`src/rtl/pc_flag_ctrl.sv`:
```
// pc_flag_ctrl: program-counter and FLAG-register owner for the WISC-F23
// single-cycle core. Receives per-bit flag writes from the ALU, resolves
// B/BR condition codes against the registered FLAG, and selects next PC
// (sequential, PC-relative branch, register branch, HLT hold, stall hold).
//
// Ports:
//   clk        in   system clock, rising edge
//   rst_n      in   asynchronous active-low reset
//   opcode     in   [3:0]  instruction opcode
//   ccc        in   [2:0]  branch condition code
//   imm9       in   [8:0]  signed branch offset in words
//   br_target  in   [15:0] register target for BR
//   flag_in    in   [2:0]  ALU flags {N,Z,V}
//   flag_en    in   [2:0]  per-bit flag write enable {N,Z,V}
//   stall      in   hold PC and FLAG this cycle
//   pc         out  [15:0] current fetch address
//   pc_plus2   out  [15:0] pc + PC_STEP
//   taken      out  current B/BR condition is true
//   flags      out  [2:0]  registered FLAG {N,Z,V}
//   halted     out  HLT retired, core frozen until reset
module pc_flag_ctrl #(
  parameter logic [15:0] PC_RESET = 16'h0000,
  parameter logic [15:0] PC_STEP  = 16'd2
) (
  input  logic        clk,
  input  logic        rst_n,
  input  logic [3:0]  opcode,
  input  logic [2:0]  ccc,
  input  logic [8:0]  imm9,
  input  logic [15:0] br_target,
  input  logic [2:0]  flag_in,
  input  logic [2:0]  flag_en,
  input  logic        stall,
  output logic [15:0] pc,
  output logic [15:0] pc_plus2,
  output logic        taken,
  output logic [2:0]  flags,
  output logic        halted
);

  localparam logic [3:0] OP_B   = 4'hC;
  localparam logic [3:0] OP_BR  = 4'hD;
  localparam logic [3:0] OP_HLT = 4'hF;

  // Condition evaluation against the registered FLAG {N,Z,V}.
  function automatic logic cond_met(input logic [2:0] c, input logic [2:0] f);
    logic n, z, v;
    n = f[2];
    z = f[1];
    v = f[0];
    case (c)
      3'b000:  cond_met = !z;
      3'b001:  cond_met = z;
      3'b010:  cond_met = !z && !n;
      3'b011:  cond_met = n;
      3'b100:  cond_met = z || (!z && !n);
      3'b101:  cond_met = n || z;
      3'b110:  cond_met = v;
      default: cond_met = 1'b1;
    endcase
  endfunction

  logic signed [15:0] br_off;
  logic        [15:0] target_b;
  logic               is_branch;

  // Word offset becomes a byte offset: sign-extend then shift left by one.
  assign br_off    = {{6{imm9[8]}}, imm9, 1'b0};
  assign pc_plus2  = pc + PC_STEP;
  assign target_b  = pc_plus2 + $unsigned(br_off);
  assign is_branch = (opcode == OP_B) || (opcode == OP_BR);
  assign taken     = cond_met(ccc, flags) && is_branch && !halted;

  // Architectural state update. A branch sees the FLAG value from before
  // this edge; a flag write on the same edge only affects later instructions.
  always_ff @(posedge clk or negedge rst_n) begin
    if (!rst_n) begin
      pc     <= PC_RESET;
      flags  <= 3'b000;
      halted <= 1'b0;
    end else if (!halted && !stall) begin
      for (int i = 0; i < 3; i++) begin
        if (flag_en[i]) flags[i] <= flag_in[i];
      end
      if (opcode == OP_HLT) begin
        halted <= 1'b1;
      end else if ((opcode == OP_B) && taken) begin
        pc <= target_b;
      end else if ((opcode == OP_BR) && taken) begin
        pc <= br_target;
      end else begin
        pc <= pc_plus2;
      end
    end
  end

endmodule

```
`config.mk`:
```
export PLATFORM = ihp-sg13g2
export DESIGN_NAME = pc_flag_ctrl
export DESIGN_NICKNAME = d
export VERILOG_FILES = /design/src/rtl/pc_flag_ctrl.sv
export SDC_FILE = /design/constraint.sdc
export NUM_CORES = 1
export LEC_CHECK = 0
export ABC_AREA = 1
export BUFFER_PORTS_ARGS = -buffer_cell sg13g2_buf_2
export CAP_MARGIN = 10
export CORE_MARGIN = 25
export CORE_UTILIZATION = 45
export DETAILED_ROUTE_END_ITERATION = 10
export PLACE_DENSITY = 0.74
export SYNTH_ARGS = -nofsm -noshare
export SYNTH_HDL_FRONTEND = slang
export SYNTH_SLANG_ARGS = --single-unit
```
`constraint.sdc`:
```
create_clock -name clk -period 2 [get_ports clk]
set_input_delay 0.2 -clock clk [delete_from_list [all_inputs] [get_ports clk]]
set_output_delay 0.2 -clock clk [all_outputs]
set_load 0.02 [all_outputs]
```
# ---- Word level (Yosys, flattened, before mapping)
# Cells that the tools add are included.
dict set report word_totals {
  ff_bits 20
  latch_bits 0
  ramBits 0
  mem_bits_ro 0
  elab_cells 39
  memories 0
}
dict set report op_classes {
  addsub 2
  n_mul 0
  div_mod_pow 0
  n_lt_le_gt_ge 0
  eq_ne 9
  n_shift 0
  muxes 3
  bitwise 1
  reduce_logical 19
}
# op count
set op_table {}
lappend op_table {{16-bit 2-to-1 mux} 2}
lappend op_table {{16-bit adder} 1}
lappend op_table {{16-bit by 2-bit adder with 16-bit output (second input constant)} 1}
lappend op_table {{4-bit equality test (second input constant)} 3}
lappend op_table {{2-bit AND reduction} 5}
lappend op_table {{3-bit equality test (second input constant)} 3}
lappend op_table {{1-bit case mux with 7 select lines} 1}
lappend op_table {{3-bit by 2-bit equality test with 1-bit output (second input constant)} 2}
lappend op_table {{1-bit logical AND} 6}
lappend op_table {{1-bit zero test} 4}
lappend op_table {{3-bit by 1-bit equality test with 1-bit output (second input constant)} 1}
lappend op_table {{3-bit zero test} 1}
lappend op_table {{1-bit logical OR} 3}
lappend op_table {{1-bit NOT} 1}

# ---- Logic depth before layout (Yosys ltp)
# Gate-level depths: netlist (run 1).
dict set report logic_depth {
  word_depth 9
  mapped_depth 23
  ltp_nobuf 23
}

# ---- Least setup slack after synthesis (run 1)
# Ideal clock, no wire load.
dict set report synth_path {
  kind {reg-to-reg}
  from {register pc[1]}
  to {register pc[14]}
  setup_ns 0.125
  arrival_ns 1.976
  slack_ns -0.100
  stages_incl_launch_ff 20
  synth_period_minus_slack_ns 2.100
  path_cell_list {dfrbpq_1 -> nand3_1 -> nor2_2 -> nand2_2 -> nor2_2 -> inv_1 -> nor2_2 -> inv_1 -> nor3_2 -> nand2_1 -> xnor2_1 -> xnor2_1 -> inv_1 -> o21ai_1 -> nand2_1 -> nand2_2 -> nand2_2 -> nand2b_1 -> nand3_1 -> a21oi_1}
}
dict set report synth_between {
  elab_chain_len 3
}
# element line
set synth_rtl {}
lappend synth_rtl {{start, declared} 34} ;# output logic [15:0] pc,
lappend synth_rtl {{start signal, assigned} 88} ;# pc <= target_b;
lappend synth_rtl {{start signal, assigned} 90} ;# pc <= br_target;
lappend synth_rtl {{start signal, assigned} 92} ;# pc <= pc_plus2;
lappend synth_rtl {{16-bit by 2-bit adder with 16-bit output} 69} ;# assign pc_plus2 = pc + PC_STEP;
lappend synth_rtl {{via pc_plus2[11]} 35} ;# output logic [15:0] pc_plus2,
lappend synth_rtl {{16-bit adder} 70} ;# assign target_b = pc_plus2 + $unsigned(br_off);
lappend synth_rtl {{16-bit 2-to-1 mux} 87} ;# end else if ((opcode == OP_B) && taken) begin
# The timed path passes the listed nets, and every way through them passes these cells.
# A chain may end at the register's enable or synchronous reset.

# ---- Worst setup path in the final report (run 1)
dict set report layout_path {
  from {register pc[1]}
  to {register pc[15]}
}
dict set report layout_between {
  elab_chain_len 3
}
# element line
set layout_rtl {}
lappend layout_rtl {{16-bit by 2-bit adder with 16-bit output (*)} 69}
lappend layout_rtl {{16-bit adder or 16-bit 2-to-1 mux (tied branches)} {70, 89}}
lappend layout_rtl {{16-bit 2-to-1 mux (*)} 87}
# Every way passes the cells marked *; elsewhere a longest branch is shown, timed or not.

==> flow_metrics.py, run 1 <==
metrics = {
    "outcome": {
        "status": "complete, but fails checks",
        "violations": "negative setup slack",
    },
    "power_and_ir_drop": {
        "clockPowerShare_pct": 19.0,
        "vdd_drop_max_uv": 3180,
        "intPower_mw": 0.775,
        "p_switching_mw": 0.266,
        "total_power_mw": 1.04,
        "pwr-share-comb_pct": 27.6,
        "swShare_pct": 25.5,
        "powerDensity_nw_per_um2": 237,
        "p_seq_share_pct": 53.4,
        "p_leak_nw": 159,
    },
    "setup_path": {
        "cp_max_fo": 4,
        "r2r-end": "pc[15]",
        "r2r_cells": 22,
        "worst_setup_path_end_kind": "flip-flop",
        "worst-endpoint-arrival_ns": 2.19,
        "regToRegStartpoint": "pc[1]",
        "cp_cell_sequence": "nand3_1 -> nor2_2 -> buf_1 -> xnor2_1 -> xor2_1 -> buf_1 -> nand2_2 -> nand2_2 -> nand2_2 -> nand2_2 -> nand2_2 -> nand2_2 -> nand2_2 -> nand2_2 -> nand3_1 -> nand2_1 -> nand3_1 -> nand2_1 -> nand3_1 -> nand3_1 -> nand3_1 -> a21oi_1",
        "r2r_slack_ns": -0.12,
        "crit_required_ns": 2.07,
        "critPathMaxStageDelay_ns": 0.21,
        "crit_type": "reg2reg",
        "cp-startpoint": "pc[1]",
        "critPathSlowestCell": "dfrbpq_2",
        "crit_path_start_kind": "flip-flop",
        "cp_common_cell": "nand2_2",
        "setup.worst_path.end": "pc[15]",
    },
    "routing": {
        "wirelength_um": 9140,
        "vias": 2122,
        "drc": 0,
        "drtPass1Iterations": 4,
        "ant_nets": 0,
        "vias_per_cell": 5.48,
        "wl_per_cell_um": 23.6,
        "drt_iter0_drc": 206,
    },
    "timing": {
        "fin_crit_sh_pct": 106,
        "fin_skew_ns": 0.00774,
        "rsz0062_at_grt": "yes",
        "timing.final.ws_setup_ns": -0.120,
        "setup_viol": 3,
        "max_freq_ghz": 0.472,
        "slew_headroom_pct": 90.8,
        "drv_fanout": 0,
        "drv_slew": 0,
        "worst_pin_slew_ns": 0.231,
        "finalCriticalPeriod_ns": 2.12,
        "finalHoldViolations": 0,
    },
    "placement": {
        "hpwl_um": 7250,
        "post_dp_cell_area_um2": 4010,
        "portBuffers": 77,
        "finalWeightedCongestion": 0.541,
    },
    "yosys": {
        "yosys.area.top_type_share_pct": 31.7,
        "synthesis.area_um2": 3090,
        "ys_ff_latch": 20,
        "synth_most_common_cell": "nand2_1",
        "yosysTopAreaCell": "dfrbpq_1",
        "avgSynthCellArea_um2": 12.6,
        "synth_seq_area_share_pct": 31.7,
        "ys.warnings.count": 1,
        "synth_flop_cell": "dfrbpq_1",
        "synth_area_leaders": "dfrbpq_1 32%, nand2_1 8.9%, xnor2_1 8.5%, a221oi_1 6.6%, inv_1 6.0%",
        "netlist-cell-type-count": 22,
        "syn-num-nets": 287,
        "synth_common_cells": "38 x nand2_1, 34 x inv_1, 22 x nor2_1, 20 x dfrbpq_1, 18 x xnor2_1",
        "synth_cells": 246,
    },
    "floorplanning": {
        "placementRows": 21,
        "io_pins": 78,
        "start_util_pct": 47.4,
        "dieHeight_um": 133,
        "core_area_um2": 6520,
        "die_area_um2": 17600,
        "taps": 0,
        "die_x_um": 133,
    },
    "cells_and_area": {
        "area_growth_pct": 42.5,
        "insertedDiodeCount": 0,
        "drive_gt1_share_pct": 32.3,
        "final_cell_area_um2": 4400,
        "fillers": 353,
        "layout.nets": 429,
    },
    "clock_network": {
        "clkLatencyLatePin_ns": 0.19,
        "htreeDepth": 2,
        "cts-buffers-inserted": 5,
        "clockBufferDepth": 2,
        "clkSlewWorstSetupHoldPaths_ns": 0.04,
        "cts_hold_buf": 0,
        "cts_root_buf": "buf_4",
        "cts_tree": "done",
        "cts_sinks": 20,
    },
    "global_route": {
        "overflow": 0,
        "grt_usage_pct": 6.97,
        "grt_pass1_wl_um": 13800,
        "antenna_found_initial": 0,
        "grt_pass1_vias": 2174,
        "grt_max_degree": 9,
    },
    "hold_path": {
        "hold_class": "in2reg",
    },
    "job": {
        "cap_violations": 0,
    },
}
[metal layers]
metal,part of all wire [%],vias to the layer above,track usage [%],routed length (um)
Metal1,-,1127,-,-
Metal2,49,943,15.9,4470
Metal3,47,50,11.8,4320
Metal4,3.4,2,0.679,315
Metal5,0.36,-,0,33
[how the worst min path moves through the flow]
stage,end,cells past startpoint,startpoint
3_5_place_dp,halted,2,halted
2_1_floorplan,halted,1,stall
4_1_cts,halted,2,stall
6_report,halted,2,stall
5_1_grt,halted,2,stall
3_3_place_gp,halted,2,halted
[cell usage in the layout, fill, tap and decap left out, drive strengths merged]
master  count
a21o        1
a21oi      15
a221oi     14
a22oi      11
and2        2
buf       146
dfrbpq     20
inv        34
mux2        2
nand2      46
nand2b      4
nand3      11
nand3b      3
nand4       4
nor2       28
nor2b       7
nor3        1
o21ai      14
xnor2      18
xor2        6
[final cells by class]
cell class	count	area (um2)	share of cell area, %
Clock buffer	6	79.8	1.81
Inverter	34	187	4.25
Timing Repair Buffer	140	1220	27.8
Multi-Input combinational cell	187	1920	43.7
Sequential cell	20	985	22.4
[flip-flops by register name, summed over array words and instances, names as in the netlist]
| signal | flops |
|---|---|
| halted | 1 |
| flags | 3 |
| pc | 16 |
[repair_timing]
| action | CTS | global route |
|---|---|---|
| gates resized for setup | 7 | 20 |
| setup buffers | 27 | 8 |
| pin swaps | 12 | 14 |
| endpoints found under the hold margin | 0 | 0 |
| endpoints found under the setup margin | 4 | 10 |
[critical path, delay by kind of cell (launching register included)]
kind	cells	cell delay, ns
DFF	1	0.21
xor gates and xnor gates	2	0.27
AOI/OAI and AO/OA	1	0.10
and+or+nand+nor	17	1.23
buffers and inverters	2	0.20
[metrics by stage]
step / hold slack, ns / util, % / setup slack (ns) / TNS [ns] / std cells
4_1_cts: 0.142 / 66.2 / -0.00864 / -0.0146 / 386
5_1_grt: 0.138 / 67.5 / -0.310 / -1.48 / 387
3_5_place_dp: 0.302 / 61.6 / -0.0600 / -0.0980 / 353
6_report: 0.151 / 67.5 / -0.120 / -0.199 / 387
3_3_place_gp: 0.298 / 61.6 / 0.0250 / 0 / 353
2_1_floorplan: 0.281 / - / -0.0273 / -0.0341 / 246
[cell families after synthesis]
| family | after synthesis | synth area share [%] |
|---|---|---|
| muxes | 2 | 1.18 |
| buffers and inverters | 39 | 7.17 |
| DFF | 20 | 31.7 |
| AOI/OAI and AO/OA | 55 | 19.4 |
| and+or+nand+nor | 106 | 29.3 |
| xor gates and xnor gates | 24 | 11.3 |
[power by group through the flow]
stage	combinational, mW	clock (mW)	sequential [mW]
final	0.287	0.198	0.556
after global routing	0.315	0.215	0.557
after CTS	0.269	0.201	0.556
after detailed placement	0.244	0	0.562
after global placement	0.239	0	0.561
after floorplan	0.124	0	0.571
No activity file was read; power rests on OpenSTA's default activity.
==> run 2, diff against run 1 <==
--- a/config.mk
+++ b/config.mk
@@ -11,7 +11,7 @@
 export CORE_MARGIN = 25
 export CORE_UTILIZATION = 45
 export DETAILED_ROUTE_END_ITERATION = 10
-export PLACE_DENSITY = 0.74
+export PLACE_DENSITY = 0.81
 export SYNTH_ARGS = -nofsm -noshare
 export SYNTH_HDL_FRONTEND = slang
 export SYNTH_SLANG_ARGS = --single-unit
==> run 2 against run 1 <==
Effect of this change:
- sequential power is essentially flat
- the run still ends with negative setup slack unresolved
- critical endpoint is now pc[14]
- first-iteration DRC count shrank 32%
- power grew 2.1%
- worst hold slack is essentially flat
- die area is the same
==> flow_metrics.py, run 2 (synthesis gave the netlist of run 1 again) <==
metrics = {
    "placement": {
        "dpl_worst_slack_ns": -0.0638,
        "finalWeightedCongestion": 0.552,
        "post_dp_cell_area_um2": 4000,
        "hpwl_um": 7270,
        "portBuffers": 77,
    },
    "setup_path": {
        "r2r_slack_ns": -0.09,
        "crit_path_start_kind": "flip-flop",
        "crit_family": "simple AND/OR/NAND/NOR gates",
        "cp_max_fo": 4,
        "cp_cell_sequence": "buf_2 -> a21oi_1 -> nor2b_1 -> nor2_1 -> o21ai_1 -> nand2_2 -> nand2_2 -> nand2_2 -> nand2_2 -> nand2_2 -> nand2_2 -> nand2_2 -> nand2_2 -> nand2_2 -> nand3b_1 -> nand3_1 -> o21ai_1 -> nand2_1 -> nand2_2 -> nand2_2 -> nand2b_1 -> nand3_1 -> a21oi_1",
        "cp_common_cell": "nand2_2",
        "crit_required_ns": 2.07,
        "crit_type": "reg2reg",
        "cp_num_buf_inv": 1,
        "critPathSlowestCell": "dfrbpq_2",
        "critPathMaxStageDelay_ns": 0.20,
        "worst-endpoint-arrival_ns": 2.16,
        "worst_setup_path_end_kind": "flip-flop",
    },
    "power_and_ir_drop": {
        "powerDensity_nw_per_um2": 235,
        "p_leak_nw": 150,
        "vdd_drop_max_uv": 3710,
    },
    "timing": {
        "worst_pin_slew_ns": 0.207,
        "max_freq_ghz": 0.479,
        "fin_skew_ns": 0.00344,
        "drv_fanout": 0,
        "fin_crit_sh_pct": 104,
        "setup_viol": 3,
        "drv_slew": 0,
        "rsz0062_at_grt": "yes",
        "slew_headroom_pct": 91.7,
        "finalHoldViolations": 0,
        "finalCriticalPeriod_ns": 2.09,
        "timing.final.ws_setup_ns": -0.0894,
        "fin_tns_setup_ns": -0.162,
    },
    "cells_and_area": {
        "final_cell_area_um2": 4510,
        "final_cell_mix": "87 x buf_2, 68 x buf_1, 32 x inv_1",
        "reg_top3": "pc: 16 flops, flags: 3 flops, halted: 1 flops",
        "multiInputGateArea_um2": 1940,
        "register_area_um2": 985,
        "final_common_cell": "buf_2",
        "fillers": 351,
        "area_growth_pct": 46.2,
        "insertedDiodeCount": 0,
        "largest_register_ffs": 16,
        "drive_gt1_share_pct": 31.5,
        "layout.nets": 443,
        "largest-register": "pc",
    },
    "routing": {
        "vias_per_cell": 5.40,
        "drtPass1Iterations": 4,
        "wirelength_um": 9430,
        "vias": 2178,
        "drc": 0,
        "drt_iter0_drc": 141,
        "wl_per_cell_um": 23.4,
        "ant_nets": 0,
    },
    "floorplanning": {
        "taps": 0,
        "core_area_um2": 6520,
        "io_pins": 78,
        "die_x_um": 133,
        "die_area_um2": 17600,
        "dieHeight_um": 133,
        "placementRows": 21,
        "start_util_pct": 47.4,
    },
    "job": {
        "cap_violations": 0,
    },
    "clock_network": {
        "clkSlewWorstSetupHoldPaths_ns": 0.04,
        "htreeDepth": 2,
        "clkLatencyLatePin_ns": 0.19,
        "cts_hold_buf": 0,
        "cts-buffers-inserted": 5,
        "cts_sinks": 20,
        "cts_root_buf": "buf_4",
        "clockBufferDepth": 2,
        "cts_tree": "done",
    },
    "global_route": {
        "overflow": 0,
        "grt_usage_pct": 7.07,
        "grt_pass1_wl_um": 14000,
        "antenna_found_initial": 0,
        "grt_max_degree": 9,
        "grt_pass1_vias": 2226,
    },
    "outcome": {
        "status": "complete, but fails checks",
        "violations": "negative setup slack",
    },
    "hold_path": {
        "hold_class": "in2reg",
    },
}
-- run 2: metrics by stage --
step           util, %  power, mW  hold slack, ns  cells
3_5_place_dp      61.4      0.800           0.308    351
6_report          69.3       1.06           0.152    403
4_1_cts           66.6       1.04           0.144    390
3_3_place_gp      61.4      0.794           0.294    351
2_1_floorplan        -      0.696           0.281    246
5_1_grt           69.3       1.11           0.139    403
-- run 2: repair_timing --
| action | CTS | global route |
|---|---|---|
| resized for setup | 3 | 21 |
| endpoints found under the hold margin | 0 | 0 |
| cloned | 0 | 0 |
| setup buffers | 31 | 19 |
| endpoints found under the setup margin | 4 | 8 |
| pin swaps | 6 | 19 |
-- run 2: layout make-up --
type                       count  area share, %
clock buffer                   8           2.09
inverter                      34           4.18
multi-input combinational    187           42.9
sequential                    20           21.8
timing repair buffer         154           29.0
-- run 2: report_power, final --
group          switching, mW  internal [mW]  total, mW
logic                  0.160          0.135      0.296
clock network          0.103          0.109      0.212
registers             0.0111          0.544      0.555
total                  0.274          0.788       1.06
-- run 2: layer usage --
layer / vias up / routed length [um] / track usage, %
Metal3: 76 / 4390 / 12.1
Metal4: 0 / 507 / 0.183
Metal2: 941 / 4530 / 16.5
Metal5: - / 0 / 0
Metal1: 1161 / - / -
-- run 2: worst paths after layout --
check / from / to / cells after the start
min in group asynchronous: rst_n / pc[13] / 1
max: pc[1] / pc[14] / 23
max in group asynchronous: rst_n / pc[4] / 3
max reg2reg: pc[1] / pc[14] / 23
min reg2reg: flags[0] / flags[0] / 2
min: stall / halted / 2
-- run 2: worst register-to-register path, stage delays in order, from the launching register on --
cell and delay [ns]:
dfrbpq_2 0.20, buf_2 0.09, a21oi_1 0.07, nor2b_1 0.13
nor2_1 0.09, o21ai_1 0.18, nand2_2 0.10, nand2_2 0.05
nand2_2 0.06, nand2_2 0.05, nand2_2 0.06, nand2_2 0.05
nand2_2 0.05, nand2_2 0.04, nand2_2 0.05, nand3b_1 0.06
nand3_1 0.12, o21ai_1 0.15, nand2_1 0.10, nand2_2 0.05
nand2_2 0.04, nand2b_1 0.04, nand3_1 0.07, a21oi_1 0.07
==> run 3, diff against run 2 <==
--- a/config.mk
+++ b/config.mk
@@ -10,6 +10,7 @@
 export CAP_MARGIN = 10
 export CORE_MARGIN = 25
 export CORE_UTILIZATION = 45
+export CTS_BUF_LIST = sg13g2_buf_8
 export DETAILED_ROUTE_END_ITERATION = 10
 export PLACE_DENSITY = 0.81
 export SYNTH_ARGS = -nofsm -noshare
==> constraint.sdc (replaced) <==
create_clock -name clk -period 2 [get_ports clk]
set_input_delay 0.1 -clock clk [delete_from_list [all_inputs] [get_ports clk]]
set_output_delay 0.1 -clock clk [all_outputs]
set_load 0.02 [all_outputs]
==> run 3 against run 2 <==
Effect of this change:
- the run still ends with negative setup slack unresolved
- die area did not move
- global-route usage up 0.14 points
- fmax shrank 2.4%
- core utilization rose by 2.1 points
- worst setup slack worse by 0.051 ns
- first-iteration DRC count increased by 35%
==> flow_metrics.py, run 3 (synthesis gave the netlist of run 1 again) <==
metrics = {
    "power_and_ir_drop": {
        "powerDensity_nw_per_um2": 254,
        "p_leak_nw": 146,
        "vdd_drop_max_uv": 1840,
    },
    "placement": {
        "finalWeightedCongestion": 0.549,
        "portBuffers": 77,
        "hpwl_um": 7270,
        "dp_cells": 349,
        "post_dp_cell_area_um2": 3980,
    },
    "routing": {
        "drc": 0,
        "vias_per_cell": 5.54,
        "wirelength_um": 10100,
        "drtPass1Iterations": 4,
        "ant_nets": 0,
        "drt_iter0_drc": 190,
        "route.metal4.wl_um": 649,
        "wl_metal3_um": 4550,
        "vias": 2287,
        "metal2_length_um": 4830,
        "wl_per_cell_um": 24.3,
    },
    "timing": {
        "finalHoldViolations": 0,
        "drv_slew": 0,
        "drv_fanout": 0,
        "fin_skew_ns": 0.00428,
        "timing.final.ws_setup_ns": -0.140,
        "max_freq_ghz": 0.467,
        "finalCriticalPeriod_ns": 2.14,
        "worst_pin_slew_ns": 0.237,
        "rsz0062_at_grt": "yes",
        "slew_headroom_pct": 90.5,
        "timing.hold.ws_ns": 0.104,
        "fin_crit_sh_pct": 107,
        "setup_viol": 6,
        "fin_tns_setup_ns": -0.465,
    },
    "setup_path": {
        "cp_max_fo": 4,
        "worst_setup_path_end_kind": "flip-flop",
        "worst-endpoint-arrival_ns": 2.16,
        "crit_required_ns": 2.02,
        "cp_common_cell": "buf_1",
        "critPathMaxStageDelay_ns": 0.20,
        "crit_type": "reg2reg",
        "critPathSlowestCell": "dfrbpq_2",
        "cp_cell_sequence": "xnor2_1 -> nand2_2 -> a21oi_2 -> o21ai_1 -> buf_1 -> buf_1 -> buf_1 -> buf_1 -> buf_1 -> buf_1 -> buf_1 -> buf_1 -> buf_1 -> buf_1 -> buf_1 -> buf_1 -> buf_1 -> buf_1 -> buf_1 -> buf_1 -> buf_1 -> buf_1 -> o21ai_1 -> a22oi_1",
        "crit_path_start_kind": "flip-flop",
    },
    "floorplanning": {
        "start_util_pct": 47.4,
        "placementRows": 21,
        "core_area_um2": 6520,
        "die_x_um": 133,
        "taps": 0,
        "io_pins": 78,
        "dieHeight_um": 133,
        "die_area_um2": 17600,
    },
    "global_route": {
        "antenna_found_initial": 0,
        "grt_usage_pct": 7.21,
        "overflow": 0,
        "grt_pass1_vias": 2169,
        "grt_max_degree": 9,
        "grt_pass1_wl_um": 14200,
    },
    "cells_and_area": {
        "final_cell_mix": "85 x buf_2, 78 x buf_1, 33 x inv_1",
        "layout.nets": 455,
        "final_common_cell": "buf_2",
        "insertedDiodeCount": 0,
        "area_growth_pct": 50.5,
        "final_cell_area_um2": 4650,
        "reg_top3": "pc: 16 flops, flags: 3 flops, halted: 1 flops",
        "drive_gt1_share_pct": 31.5,
        "largest-register": "pc",
        "final_cells": 413,
        "largest_register_ffs": 16,
        "fillers": 334,
    },
    "outcome": {
        "status": "complete, but fails checks",
        "violations": "negative setup slack",
    },
    "clock_network": {
        "clockBufferDepth": 2,
        "clkSlewWorstSetupHoldPaths_ns": 0.03,
        "clkLatencyLatePin_ns": 0.14,
        "htreeDepth": 2,
        "cts_hold_buf": 0,
        "cts_root_buf": "buf_8",
        "cts_sinks": 20,
        "cts-buffers-inserted": 5,
        "cts_tree": "done",
    },
    "hold_path": {
        "hold_class": "in2reg",
    },
    "job": {
        "cap_violations": 0,
    },
}
==> run 3: cell types whose count changed in the layout (fill, tap and decap cells not counted) <==
cell,before,now
nor2b_1,7,4
nand2_2,18,16
buf_8,2,7
nor2_1,21,18
nand2_1,28,30
buf_1,68,78
buf_2,87,85
inv_1,32,33
nor2_2,7,10
nor2b_2,0,3
buf_4,5,1
==> run 3: critical path: cells and delay by family, from the launching register on <==
family	cells	cell delay [ns]
flops	1	0.20
buf+inv	18	1.18
simple gates	1	0.10
xor+xnor	1	0.17
compound gates	4	0.34
==> run 3: repair_timing <==
action                                  in CTS  in global routing
endpoints found under the setup margin       2                  8
setup buffers                               30                 32
pin swaps                                   20                 22
resized for setup                            9                 20
==> run 3: area by class of cell <==
class | instances | area [um2] | area share [%]
Inverter | 34 | 189 | 4.06
Timing Repair Buffer | 166 | 1400 | 30.1
Clock inverter | 1 | 5.44 | 0.117
Multi-Input combinational cell | 187 | 1950 | 42.0
Sequential cell | 20 | 985 | 21.2
Clock buffer | 5 | 118 | 2.54
==> run 3: path summary, 6_finish.rpt <==
path / startpoint / endpoint / slack [ns] / depth (start not counted)
hold / removal: stall / halted / 0.10 / 2
setup / recovery: pc[2] / pc[4] / -0.14 / 24
max in group asynchronous: rst_n / pc[1] / 1.49 / 2
hold reg to reg: flags[0] / flags[0] / 0.30 / 2
setup reg to reg: pc[2] / pc[4] / -0.14 / 24
min in group asynchronous: rst_n / pc[12] / 0.20 / 1
==> run 3: per-stage QoR <==
stage               util, %  total power [mW]  setup slack [ns]
detailed placement     61.2             0.801           -0.0625
finish                 71.3              1.18            -0.140
global route           71.3              1.23            -0.311
CTS                    66.9              1.13           0.00319
floorplan                 -             0.696           -0.0273
global placement       61.2             0.795            0.0277
==> run 3: report_power, final <==
group | switching, mW | internal (mW)
clock network | 0.114 | 0.186
logic | 0.173 | 0.150
registers | 0.0117 | 0.546
==> run 3: metal layers <==
metal / vias to the layer above / part of all wire [%] / global-route usage (%)
Metal5: - / 0.23 / 0
Metal4: 2 / 6.5 / 0.183
Metal3: 110 / 45 / 11.7
Metal2: 991 / 48 / 17.7
Metal1: 1184 / - / -
